[config.mk]
export PLATFORM = asap7
export DESIGN_NAME = derivative_peak_detector
export DESIGN_NICKNAME = d
export VERILOG_FILES = /design/src/rtl/derivative_peak_detector.sv
export SDC_FILE = /design/constraint.sdc
export NUM_CORES = 1
export LEC_CHECK = 0
export BUFFER_PORTS_ARGS = -buffer_cell BUFx2_ASAP7_75t_R
export CORE_ASPECT_RATIO = 2
export CORE_MARGIN = 0.5
export CORE_UTILIZATION = 30
export CORNER = TC
export DETAILED_ROUTE_END_ITERATION = 6
export PLACE_DENSITY = 0.54
export SLEW_MARGIN = 25
export SYNTH_ARGS = -nofsm -noshare
export SYNTH_HDL_FRONTEND = slang
export SYNTH_SLANG_ARGS = --single-unit
[constraint.sdc]
# times in ps, capacitances in fF
create_clock -name clk -period 342 [get_ports clk]
set_input_delay 68.4 -clock clk [delete_from_list [all_inputs] [get_ports clk]]
set_output_delay 68.4 -clock clk [all_outputs]
set_load 0.5 [all_outputs]
[src/rtl/derivative_peak_detector.sv]
// Hysteresis trend classifier for a signed derivative stream: flags peaks and valleys with
// minimum event spacing and a wrapping peak counter. Define VALLEY_DETECT_EN to emit valleys.
module derivative_peak_detector #(
    parameter int Nbits   = 8,
    parameter int THRESH  = 2,
    parameter int MIN_GAP = 3,
    parameter int CNT_W   = 8
) (
    input  logic                    clk,
    input  logic                    rst_n,
    input  logic signed [Nbits-1:0] in_der,
    input  logic                    in_valid,
    input  logic                    count_clr,
    output logic                    peak_pulse,
    output logic                    valley_pulse,
    output logic [1:0]              trend,
    output logic [CNT_W-1:0]        peak_count,
    output logic                    cnt_ovf
);

    typedef enum logic [1:0] {
        IDLE = 2'b00,
        RISE = 2'b01,
        FALL = 2'b10
    } state_t;

    localparam int GAP_W = (MIN_GAP > 0) ? $clog2(MIN_GAP + 1) : 1;

`ifdef VALLEY_DETECT_EN
    localparam bit VALLEY_EN = 1'b1;
`else
    localparam bit VALLEY_EN = 1'b0;
`endif

    state_t                 state, state_nxt;
    logic [GAP_W-1:0]       gap_cnt;
    logic signed [Nbits:0]  der_ext, thr_pos, thr_neg;
    logic                   is_pos, is_neg;
    logic                   peak_evt, valley_evt;
    logic                   gap_open, peak_emit, valley_emit;

    // One extra bit so that -THRESH and the most negative sample compare without overflow.
    assign der_ext = {in_der[Nbits-1], in_der};
    assign thr_pos = (Nbits + 1)'(THRESH);
    assign thr_neg = -thr_pos;
    assign is_pos  = der_ext > thr_pos;
    assign is_neg  = der_ext < thr_neg;

    assign gap_open    = (gap_cnt == '0);
    assign peak_emit   = peak_evt & gap_open;
    assign valley_emit = valley_evt & gap_open & VALLEY_EN;
    assign trend       = state;

    always_comb begin
        // NOTE: every output of this block gets a default first, so no path can infer a latch.
        state_nxt  = state;
        peak_evt   = 1'b0;
        valley_evt = 1'b0;
        if (in_valid) begin
            unique case (state)
                IDLE: begin
                    if (is_pos)      state_nxt = RISE;
                    else if (is_neg) state_nxt = FALL;
                end
                RISE: begin
                    if (is_neg) begin
                        state_nxt = FALL;
                        peak_evt  = 1'b1;
                    end
                end
                FALL: begin
                    if (is_pos) begin
                        state_nxt  = RISE;
                        valley_evt = 1'b1;
                    end
                end
                default: state_nxt = IDLE;
            endcase
        end
    end

    // NOTE: all sequential state uses non-blocking assignments so every register sees pre-edge values.
    always_ff @(posedge clk or negedge rst_n) begin
        if (!rst_n) begin
            state        <= IDLE;
            gap_cnt      <= '0;
            peak_pulse   <= 1'b0;
            valley_pulse <= 1'b0;
            peak_count   <= '0;
            cnt_ovf      <= 1'b0;
        end else begin
            peak_pulse   <= peak_emit;
            valley_pulse <= valley_emit;

            if (in_valid) begin
                state <= state_nxt;
                if (peak_emit || valley_emit) gap_cnt <= GAP_W'(MIN_GAP);
                else if (!gap_open)           gap_cnt <= gap_cnt - 1'b1;
            end

            // A clear coinciding with a peak counts that peak into the freshly cleared counter.
            if (peak_emit) begin
                if (count_clr) begin
                    peak_count <= CNT_W'(1);
                    cnt_ovf    <= 1'b0;
                end else if (peak_count == '1) begin
                    peak_count <= '0;
                    cnt_ovf    <= 1'b1;
                end else begin
                    peak_count <= peak_count + 1'b1;
                end
            end else if (count_clr) begin
                peak_count <= '0;
                cnt_ovf    <= 1'b0;
            end
        end
    end

endmodule

==> impl_metrics.yaml, run 1 <==
synthesis:
  ys_ff_latch: 14
  synth.area.top_cells: "DFFASRHQNx1 (42%), AO31x2 (9.2%), INVx1 (6.6%)"
  yosysTopAreaCell: "DFFASRHQNx1"
  yosysUniqueCellTypes: 28
  synthesis.area_um2: 12.61
  ys_warn_count: 1
  seq_area_frac_synth_pct: 42.08
  synthTopCellsByCount: "INVx1 (19), DFFASRHQNx1 (14), OR4x1 (6), AO31x2 (5)"
  ys.flop_type: "DFFASRHQNx1"
  syn_inst: 88
  synth_async_sr_flop_share_pct: 100.0
  yosysMostFrequentCell: "INVx1"
  avgSynthCellArea_um2: 0.1433
  synth.top_cell.area_share_pct: 42.08
detailed_routing:
  drt-vias-per-instance: 5.163
  dr_wl_m4_um: 13
  wl_m2_um: 89
  drtIter0Drc: 4
  post-route-drc-count: 0
  ant_nets: 0
  drtPass1Iterations: 2
  wl_m3_um: 158
  wl_per_cell_um: 1.426
  routed_wl_um: 271
  vias: 981
clock_network:
  cts_buffers: 3
  hold_buffers: 0
  clock_latency_ps: 42
  clkTransAtPathRegs_ps: 26
  cts_tree: "done"
  clockBufferDepth: 2
  post_cts_resized: 0
  cts_setup_buffers: 0
  htree_levels: 1
  cts-root-buf: "BUFx2"
  clock-sinks: 14
sta:
  maxSlewHeadroom_pct: 67.47
  period_share_pct: 76.29
  finalSetupTns_ps: 0
  max_freq_mhz: 3833
  whs_ps: 26.16
  hold_viol: 0
  setup_violations: 0
  fin_skew_ps: 3.248
  setup_slack_ps: 81.09
  rsz0062_at_grt: "false"
  tightest_slew_ps: 104.1
  period_needed_ps: 260.9
  slew_violations: 0
cells_and_area:
  instances_no_fill: 190
  regArea_um2: 5.307
  antenna_cells: 0
  final_core_util_pct: 41.41
  multiInputGateArea_um2: 6.065
  fillers: 225
  finalInstanceArea_um2: 16.74
  fin_nets: 138
  drive_above_1_share_pct: 37.10
  syn_to_final_growth_pct: 32.71
place:
  place_hpwl_um: 217.3
  io_buffers: 23
  pre_cts_ws_ps: 71.68
  place_area_um2: 16.52
  gp_congestion: 0.5355
  dp_cells: 187
status:
  outcome: "complete, no violations"
pwr:
  p_leak_nw: 10.21
  power.density_nw_per_um2: 6498
  peakVddDrop_mv: 2.006
  total_power_mw: 0.1088
die:
  die_area_um2: 56.78
  initial_core_util_pct: 31.21
  io_pins: 25
  core_um2: 40.42
  rows: 33
  fp.dieW_um: 5.584
  die_h_um: 10.17
grt:
  grt_usage_pct: 6.426
  overflow: 0
  grt_start_max_net_pins: 15
  grt_pass1_wl_um: 430
  grt_pass1_vias: 955
setup_path:
  rrSetupSlack_ps: 81
  critical_path_class: "reg -> reg"
  arrival_ps: 286
  worstPathRequired_ps: 367
  cp-start-kind: "register"
  path_max_fanout: 6
  end_kind: "register"
job:
  maxCapViolations: 0
hold_path:
  hold_path.class: "in -> async"
-- where the power goes --
part | internal, mW | switching [mW] | leakage, nW | total [mW]
combinational | 0.0166 | 0.0198 | 7.92 | 0.0365
clock | 0.00912 | 0.0152 | 0.205 | 0.0244
sequential | 0.0406 | 0.00730 | 2.08 | 0.0479
-- final timing paths --
kind	startpoint	to	cells after the start
setup / recovery	peak_count[0]$_DFFE_PN0P_	cnt_ovf$_DFFE_PN0P_	4
hold / removal	rst_n	peak_count[2]$_DFFE_PN0P_	1
setup reg to reg	peak_count[0]$_DFFE_PN0P_	cnt_ovf$_DFFE_PN0P_	4
hold reg to reg	cnt_ovf$_DFFE_PN0P_	cnt_ovf$_DFFE_PN0P_	1
max in group asynchronous	rst_n	peak_count[3]$_DFFE_PN0P_	1
min in group clk	count_clr	cnt_ovf$_DFFE_PN0P_	2
-- state kept, by name (all words and copies together) (netlist names) --
register,count
gap_cnt,2
trend,2
peak_count,8
cnt_ovf,1
peak_pulse,1
-- area by class of cell --
cell class              instances  area share [%]
flip-flops and latches         14           31.71
multi-input cells              49           36.24
tie cells                      15           3.920
well taps                      66           11.50
clock buffers                   3           1.307
inverters                      20           5.314
repair buffers                 23           10.02
-- layout by cell type, fill, tap and decap left out, drive strengths merged, types with 4 or more instances in the layout --
master | Yosys | final
AO21 | 4 | 4
AO31 | 5 | 5
BUF | 3 | 26
DFFASRHQN | 14 | 14
INV | 20 | 20
NOR2 | 4 | 4
OA211 | 4 | 4
OR4 | 7 | 7
TIEHI | 1 | 14
-- per-layer routing --
metal	up-vias	track usage (%)	share of wire [%]
M1	366	-	-
M7	-	0	0
M6	0	0	0
M5	0	3.427	3.7
M4	10	0.8032	4.8
M2	550	11.81	33
M3	55	14.67	58
-- cell families after synthesis --
| family | synth area share, % |
|---|---|
| XOR/XNOR | 1.272 |
| other | 0.6936 |
| buffers and inverters | 9.133 |
| flip-flops | 42.08 |
| AND/OR/NAND/NOR | 20.81 |
| AO/OA/AOI/OAI | 26.01 |
-- worst max-delay path, cell delays in order (launching register included) --
cell         delay [ps]
DFFASRHQNx1          84
OR4x1                55
OR4x1                49
OR4x1                43
AOI21x1              13
(Power assumes the default switching activity.)
==> run 2, diff against run 1 <==
Settings changed: PLACE_DENSITY 0.54 to 0.55.
Clock period 342 ps to 210 ps, I/O delays scaled along.
==> run 2 against run 1 <==
  * The flow now finishes with violations (negative setup slack)
  * Power grew 100%
  * Sequential power grew 57%
  * Routed wire length grew 8.1%
  * Critical path depth is the same
  * Fmax grew 16%
  * Clock skew grew 1.0 ps
  * Sequential cell count is the same
  * Non-clock buffer count grew 30
  * Worst hold slack lost 26 ps
  * Setup slack lost 97 ps
==> impl_metrics.yaml, run 2 (same netlist as run 1, synthesis figures left out) <==
clock_network:
  cts-root-buf: "BUFx2"
  clock_latency_ps: 42
  htree_levels: 1
  clkTransAtPathRegs_ps: 25
  hold_buffers: 0
  clock-sinks: 14
  cts_tree: "done"
  cts_buffers: 3
  clockBufferDepth: 2
sta:
  tightest_slew_ps: 62.82
  period_needed_ps: 225.4
  setup_violations: 10
  period_share_pct: 107.3
  fin_skew_ps: 4.246
  rsz0062_at_grt: "true"
  maxSlewHeadroom_pct: 80.37
  max_freq_mhz: 4436
  setup_slack_ps: -15.41
  slew_violations: 0
  finalSetupTns_ps: -80.43
  hold_viol: 0
pwr:
  p_leak_nw: 16.15
  clkPwrFrac_pct: 17.5
  power_frac_comb_pct: 48.0
  p_int_mw: 0.1406
  power.density_nw_per_um2: 10890
  peakVddDrop_mv: 2.977
  power.switching_mw: 0.07670
  switching_share_pct: 35.29
  seq_power_share_pct: 34.5
hold_path:
  hold_path.class: "in -> async"
cells_and_area:
  antenna_cells: 0
  instances_no_fill: 220
  largest_register_ffs: 8
  syn_to_final_growth_pct: 58.26
  regMostFlops: "peak_count"
  final_core_util_pct: 49.39
  fin_nets: 168
  final_common_cell: "BUFx3"
  drive_above_1_share_pct: 54.55
  finalInstanceArea_um2: 19.96
  final_cell_mix: "BUFx3 (31), BUFx2 (22), INVx1 (14), DFFASRHQNx1 (14), TIEHIx1 (14)"
  fillers: 228
setup_path:
  cp.buffers_inverters: 1
  rr_endpoint: "peak_count[1]$_DFFE_PN0P_"
  cp_num_cells: 4
  path_max_fanout: 6
  reg2reg_depth: 4
  cp-start-kind: "register"
  crit_start: "gap_cnt[0]$_DFFE_PN0P_"
  cp_slowest_cell: "DFFASRHQNx1"
  arrival_ps: 249
  crit_path_max_incr_delay_ps: 72
  end_kind: "register"
  critical_path.top_delay_family: "simple AND/OR/NAND/NOR gates"
  rr_startpoint: "gap_cnt[0]$_DFFE_PN0P_"
  critical_path_class: "reg -> reg"
  worstPathRequired_ps: 234
  endpoint: "peak_count[1]$_DFFE_PN0P_"
  crit_chain: "AND5x2 > BUFx6f > AND4x1 > OA21x2"
  rrSetupSlack_ps: -15
status:
  violations: "negative setup slack"
  outcome: "finished, violations left"
grt:
  grt_start_max_net_pins: 15
  grt_pass1_wl_um: 470
  grt_usage_pct: 7.023
  grt_pass1_vias: 1106
  overflow: 0
detailed_routing:
  ant_nets: 0
  drtIter0Drc: 8
  drt-vias-per-instance: 4.786
  vias: 1053
  post-route-drc-count: 0
  routed_wl_um: 293
  drtPass1Iterations: 4
  wl_per_cell_um: 1.332
place:
  place_hpwl_um: 243.1
  io_buffers: 23
  gp_congestion: 0.5235
  place_area_um2: 18.56
  dp_cells: 209
  pre_cts_ws_ps: -17.96
die:
  die_area_um2: 56.78
  rows: 33
  core_um2: 40.42
  initial_core_util_pct: 31.21
  io_pins: 25
  fp.dieW_um: 5.584
  die_h_um: 10.17
job:
  maxCapViolations: 0
run 2: cell types whose count changed in the layout (fill, tap and decap cells not counted):
cell / previous run / this run
AND5x1: 2 / 1
AND5x2: 1 / 2
BUFx2: 26 / 22
BUFx3: 0 / 31
BUFx6f: 0 / 3
INVx1: 19 / 14
INVx2: 1 / 6
NOR2x1: 4 / 2
NOR2x2: 0 / 2
run 2: metrics by stage:
step | hold slack (ps) | total power [mW]
5_1_grt | 0.1176 | 0.2255
3_5_place_dp | 50.52 | 0.1680
4_1_cts | 1.139 | 0.2127
2_1_floorplan | 20.84 | 0.1225
3_3_place_gp | 50.43 | 0.1676
6_report | 0.4977 | 0.2173
run 2: layout make-up:
cell class                      instances  area (um^2)  area share, %
Sequential cell                        14        5.307          26.59
Tap cell                               66        1.925          9.642
Multi-Input combinational cell         49        6.357          31.85
Tie cell                               15       0.6561          3.287
Clock buffer                            3       0.2187          1.096
Inverter                               20       0.9623          4.821
Timing Repair Buffer                   53        4.534          22.72
run 2: worst min-delay path by stage:
stage                           endpoint  slack, ps  depth (start not counted)
6_report          gap_cnt[1]$_DFFE_PN0P_        0.5                          1
5_1_grt             peak_pulse$_DFF_PN0_        0.1                          1
4_1_cts        peak_count[6]$_DFFE_PN0P_          1                          1
3_5_place_dp   peak_count[0]$_DFFE_PN0P_         51                          1
3_3_place_gp        peak_pulse$_DFF_PN0_         50                          1
2_1_floorplan        cnt_ovf$_DFFE_PN0P_         21                          0
run 2: routing by layer:
metal	up-vias	track usage, %	wire length (um)
M1	426	-	-
M2	577	11.38	89
M3	42	17.40	178
M4	8	1.606	16
M5	0	2.742	8
M6	0	0	0
M7	-	0	0
run 2: power by group through the flow:
| stage | logic (mW) | clock network, mW | registers (mW) |
|---|---|---|---|
| 2_1_floorplan | 0.0443 | 0 | 0.0782 |
| 3_3_place_gp | 0.0900 | 0 | 0.0776 |
| 3_5_place_dp | 0.0902 | 0 | 0.0778 |
| 4_1_cts | 0.0987 | 0.0385 | 0.0755 |
| 5_1_grt | 0.108 | 0.0410 | 0.0760 |
| 6_report | 0.104 | 0.0380 | 0.0750 |
run 2: worst reg2reg max path: stages, from the launching register on:
cell and delay [ps]:
DFFASRHQNx1 72, AND5x2 57, BUFx6f 25, AND4x1 31, OA21x2 23
run 2: timing repair:
item                                    CTS  global route
setup buffers                             6             2
endpoints found under the setup margin   14            17
gates resized for setup                   8             5
pin swaps                                 5             3
==> run 3, diff against run 2 <==
Settings changed: BUFFER_PORTS_ARGS -buffer_cell BUFx2_ASAP7_75t_R to unset, DONT_BUFFER_PORTS set to 1, GPL_TIMING_DRIVEN set to 0, PLACE_DENSITY 0.55 to 0.5.
==> run 3 against run 2 <==
  * The run still ends with negative setup slack unresolved
  * Routed wire length decreased by 5.8%
  * Fmax decreased by 4.0%
  * Die area unchanged
  * Final area decreased by 12%
  * Sequential share of layout area increased by 3.7 points
  * Non-clock buffer count decreased by 33
  * Largest power group unchanged
==> impl_metrics.yaml, run 3 (same netlist as run 1, synthesis figures left out) <==
cells_and_area:
  largest_register_ffs: 8
  syn_to_final_growth_pct: 38.73
  finalInstanceArea_um2: 17.50
  multiInputGateArea_um2: 6.357
  final_common_cell: "INVx1"
  fillers: 241
  antenna_cells: 0
  instances_no_fill: 188
  regMostFlops: "peak_count"
  drive_above_1_share_pct: 40.16
  fin_nets: 135
  final_cell_mix: "INVx1 (17), DFFASRHQNx1 (14), TIEHIx1 (14)"
  regArea_um2: 5.307
die:
  core_um2: 40.42
  io_pins: 25
  rows: 33
  die_area_um2: 56.78
  initial_core_util_pct: 31.21
  die_h_um: 10.17
  fp.dieW_um: 5.584
setup_path:
  path_max_fanout: 4
  critical_path_class: "reg -> reg"
  end_kind: "register"
  rr_startpoint: "peak_count[0]$_DFFE_PN0P_"
  rr_endpoint: "cnt_ovf$_DFFE_PN0P_"
  critical_path.top_delay_family: "simple AND/OR/NAND/NOR gates"
  arrival_ps: 264
  crit_chain: "OR4x1 > OR4x1 > OR4x1 > AOI21x1"
  reg2reg_depth: 4
  cp_slowest_cell: "DFFASRHQNx1"
  cp-start-kind: "register"
  rrSetupSlack_ps: -25
  crit_start: "peak_count[0]$_DFFE_PN0P_"
  path_common_cell: "OR4x1"
  cp.buffers_inverters: 0
  crit_path_max_incr_delay_ps: 69
  worstPathRequired_ps: 239
detailed_routing:
  drt-vias-per-instance: 5.176
  vias: 973
  routed_wl_um: 276
  drtPass1Iterations: 3
  drtIter0Drc: 8
  dr_wl_m4_um: 26
  ant_nets: 0
  wl_m3_um: 151
  wl_per_cell_um: 1.468
  top_layer: "M5"
  post-route-drc-count: 0
  wl_m2_um: 87
status:
  outcome: "finished, violations left"
  violations: "negative setup slack"
pwr:
  peakVddDrop_mv: 3.421
  p_leak_nw: 12.13
  power.density_nw_per_um2: 12340
  total_power_mw: 0.2159
sta:
  maxSlewHeadroom_pct: 80.52
  tightest_slew_ps: 62.33
  period_needed_ps: 234.9
  fin_skew_ps: 3.501
  setup_slack_ps: -24.91
  max_freq_mhz: 4257
  period_share_pct: 111.9
  whs_ps: 7.316
  hold_viol: 0
  rsz0062_at_grt: "true"
  slew_violations: 0
  setup_violations: 11
grt:
  grt_start_max_net_pins: 15
  grt_usage_pct: 6.559
  overflow: 0
  grt_pass1_vias: 958
  grt_pass1_wl_um: 437
clock_network:
  htree_levels: 1
  clockBufferDepth: 2
  clock-sinks: 14
  cts_tree: "done"
  clock_latency_ps: 43
  cts-root-buf: "BUFx2"
  clkTransAtPathRegs_ps: 27
  cts_buffers: 3
hold_path:
  min_from: "count_clr"
  min_to: "peak_count[5]$_DFFE_PN0P_"
  hold_path.class: "in -> reg"
  hold_depth: 2
place:
  place_area_um2: 15.10
  place_hpwl_um: 194.4
  gp_congestion: 0.5229
  pre_cts_ws_ps: -53.58
  dp_cells: 167
  io_buffers: 0
job:
  maxCapViolations: 0
run 3: area by class of cell:
| class | count | area share, % |
|---|---|---|
| clock buffer | 4 | 2.250 |
| tap | 66 | 11.00 |
| tie | 15 | 3.750 |
| multi-input combinational | 49 | 36.33 |
| buffer | 3 | 1.500 |
| sequential | 14 | 30.33 |
| timing repair buffer | 17 | 9.500 |
| inverter | 20 | 5.333 |
run 3: worst max path at each step:
stage                                      to  depth (start not counted)
after global routing      cnt_ovf$_DFFE_PN0P_                          4
after floorplan           cnt_ovf$_DFFE_PN0P_                          4
after global placement    cnt_ovf$_DFFE_PN0P_                          4
after CTS                 cnt_ovf$_DFFE_PN0P_                          4
after detailed placement  cnt_ovf$_DFFE_PN0P_                          4
final                     cnt_ovf$_DFFE_PN0P_                          4
run 3: power by group:
group          total, mW  switching (mW)  internal [mW]
logic             0.0826          0.0395         0.0431
registers         0.0763          0.0102         0.0661
clock network     0.0571          0.0265         0.0306
run 3: repair_timing:
| item | 4_1_cts | 5_1_grt |
|---|---|---|
| endpoints found under the setup margin | 10 | 11 |
| resized for setup | 5 | 3 |
| hold endpoints to repair | 15 | 0 |
| hold buffers | 4 | 0 |
| pin swaps | 10 | 4 |
| setup buffers | 10 | 3 |
run 3: metrics by stage:
step / utilization [%] / TNS [ps]
2_1_floorplan: - / -67.60
5_1_grt: 43.29 / -229.6
3_5_place_dp: 37.37 / -194.1
3_3_place_gp: 37.37 / -199.0
6_report: 43.29 / -163.2
4_1_cts: 42.32 / -152.2
run 3: routing by layer:
| metal | GRT usage (%) | up-vias |
|---|---|---|
| M1 | - | 361 |
| M5 | 2.818 | 0 |
| M6 | 0 | 0 |
| M2 | 12.70 | 542 |
| M3 | 14.22 | 59 |
| M4 | 1.928 | 11 |
| M7 | 0 | - |
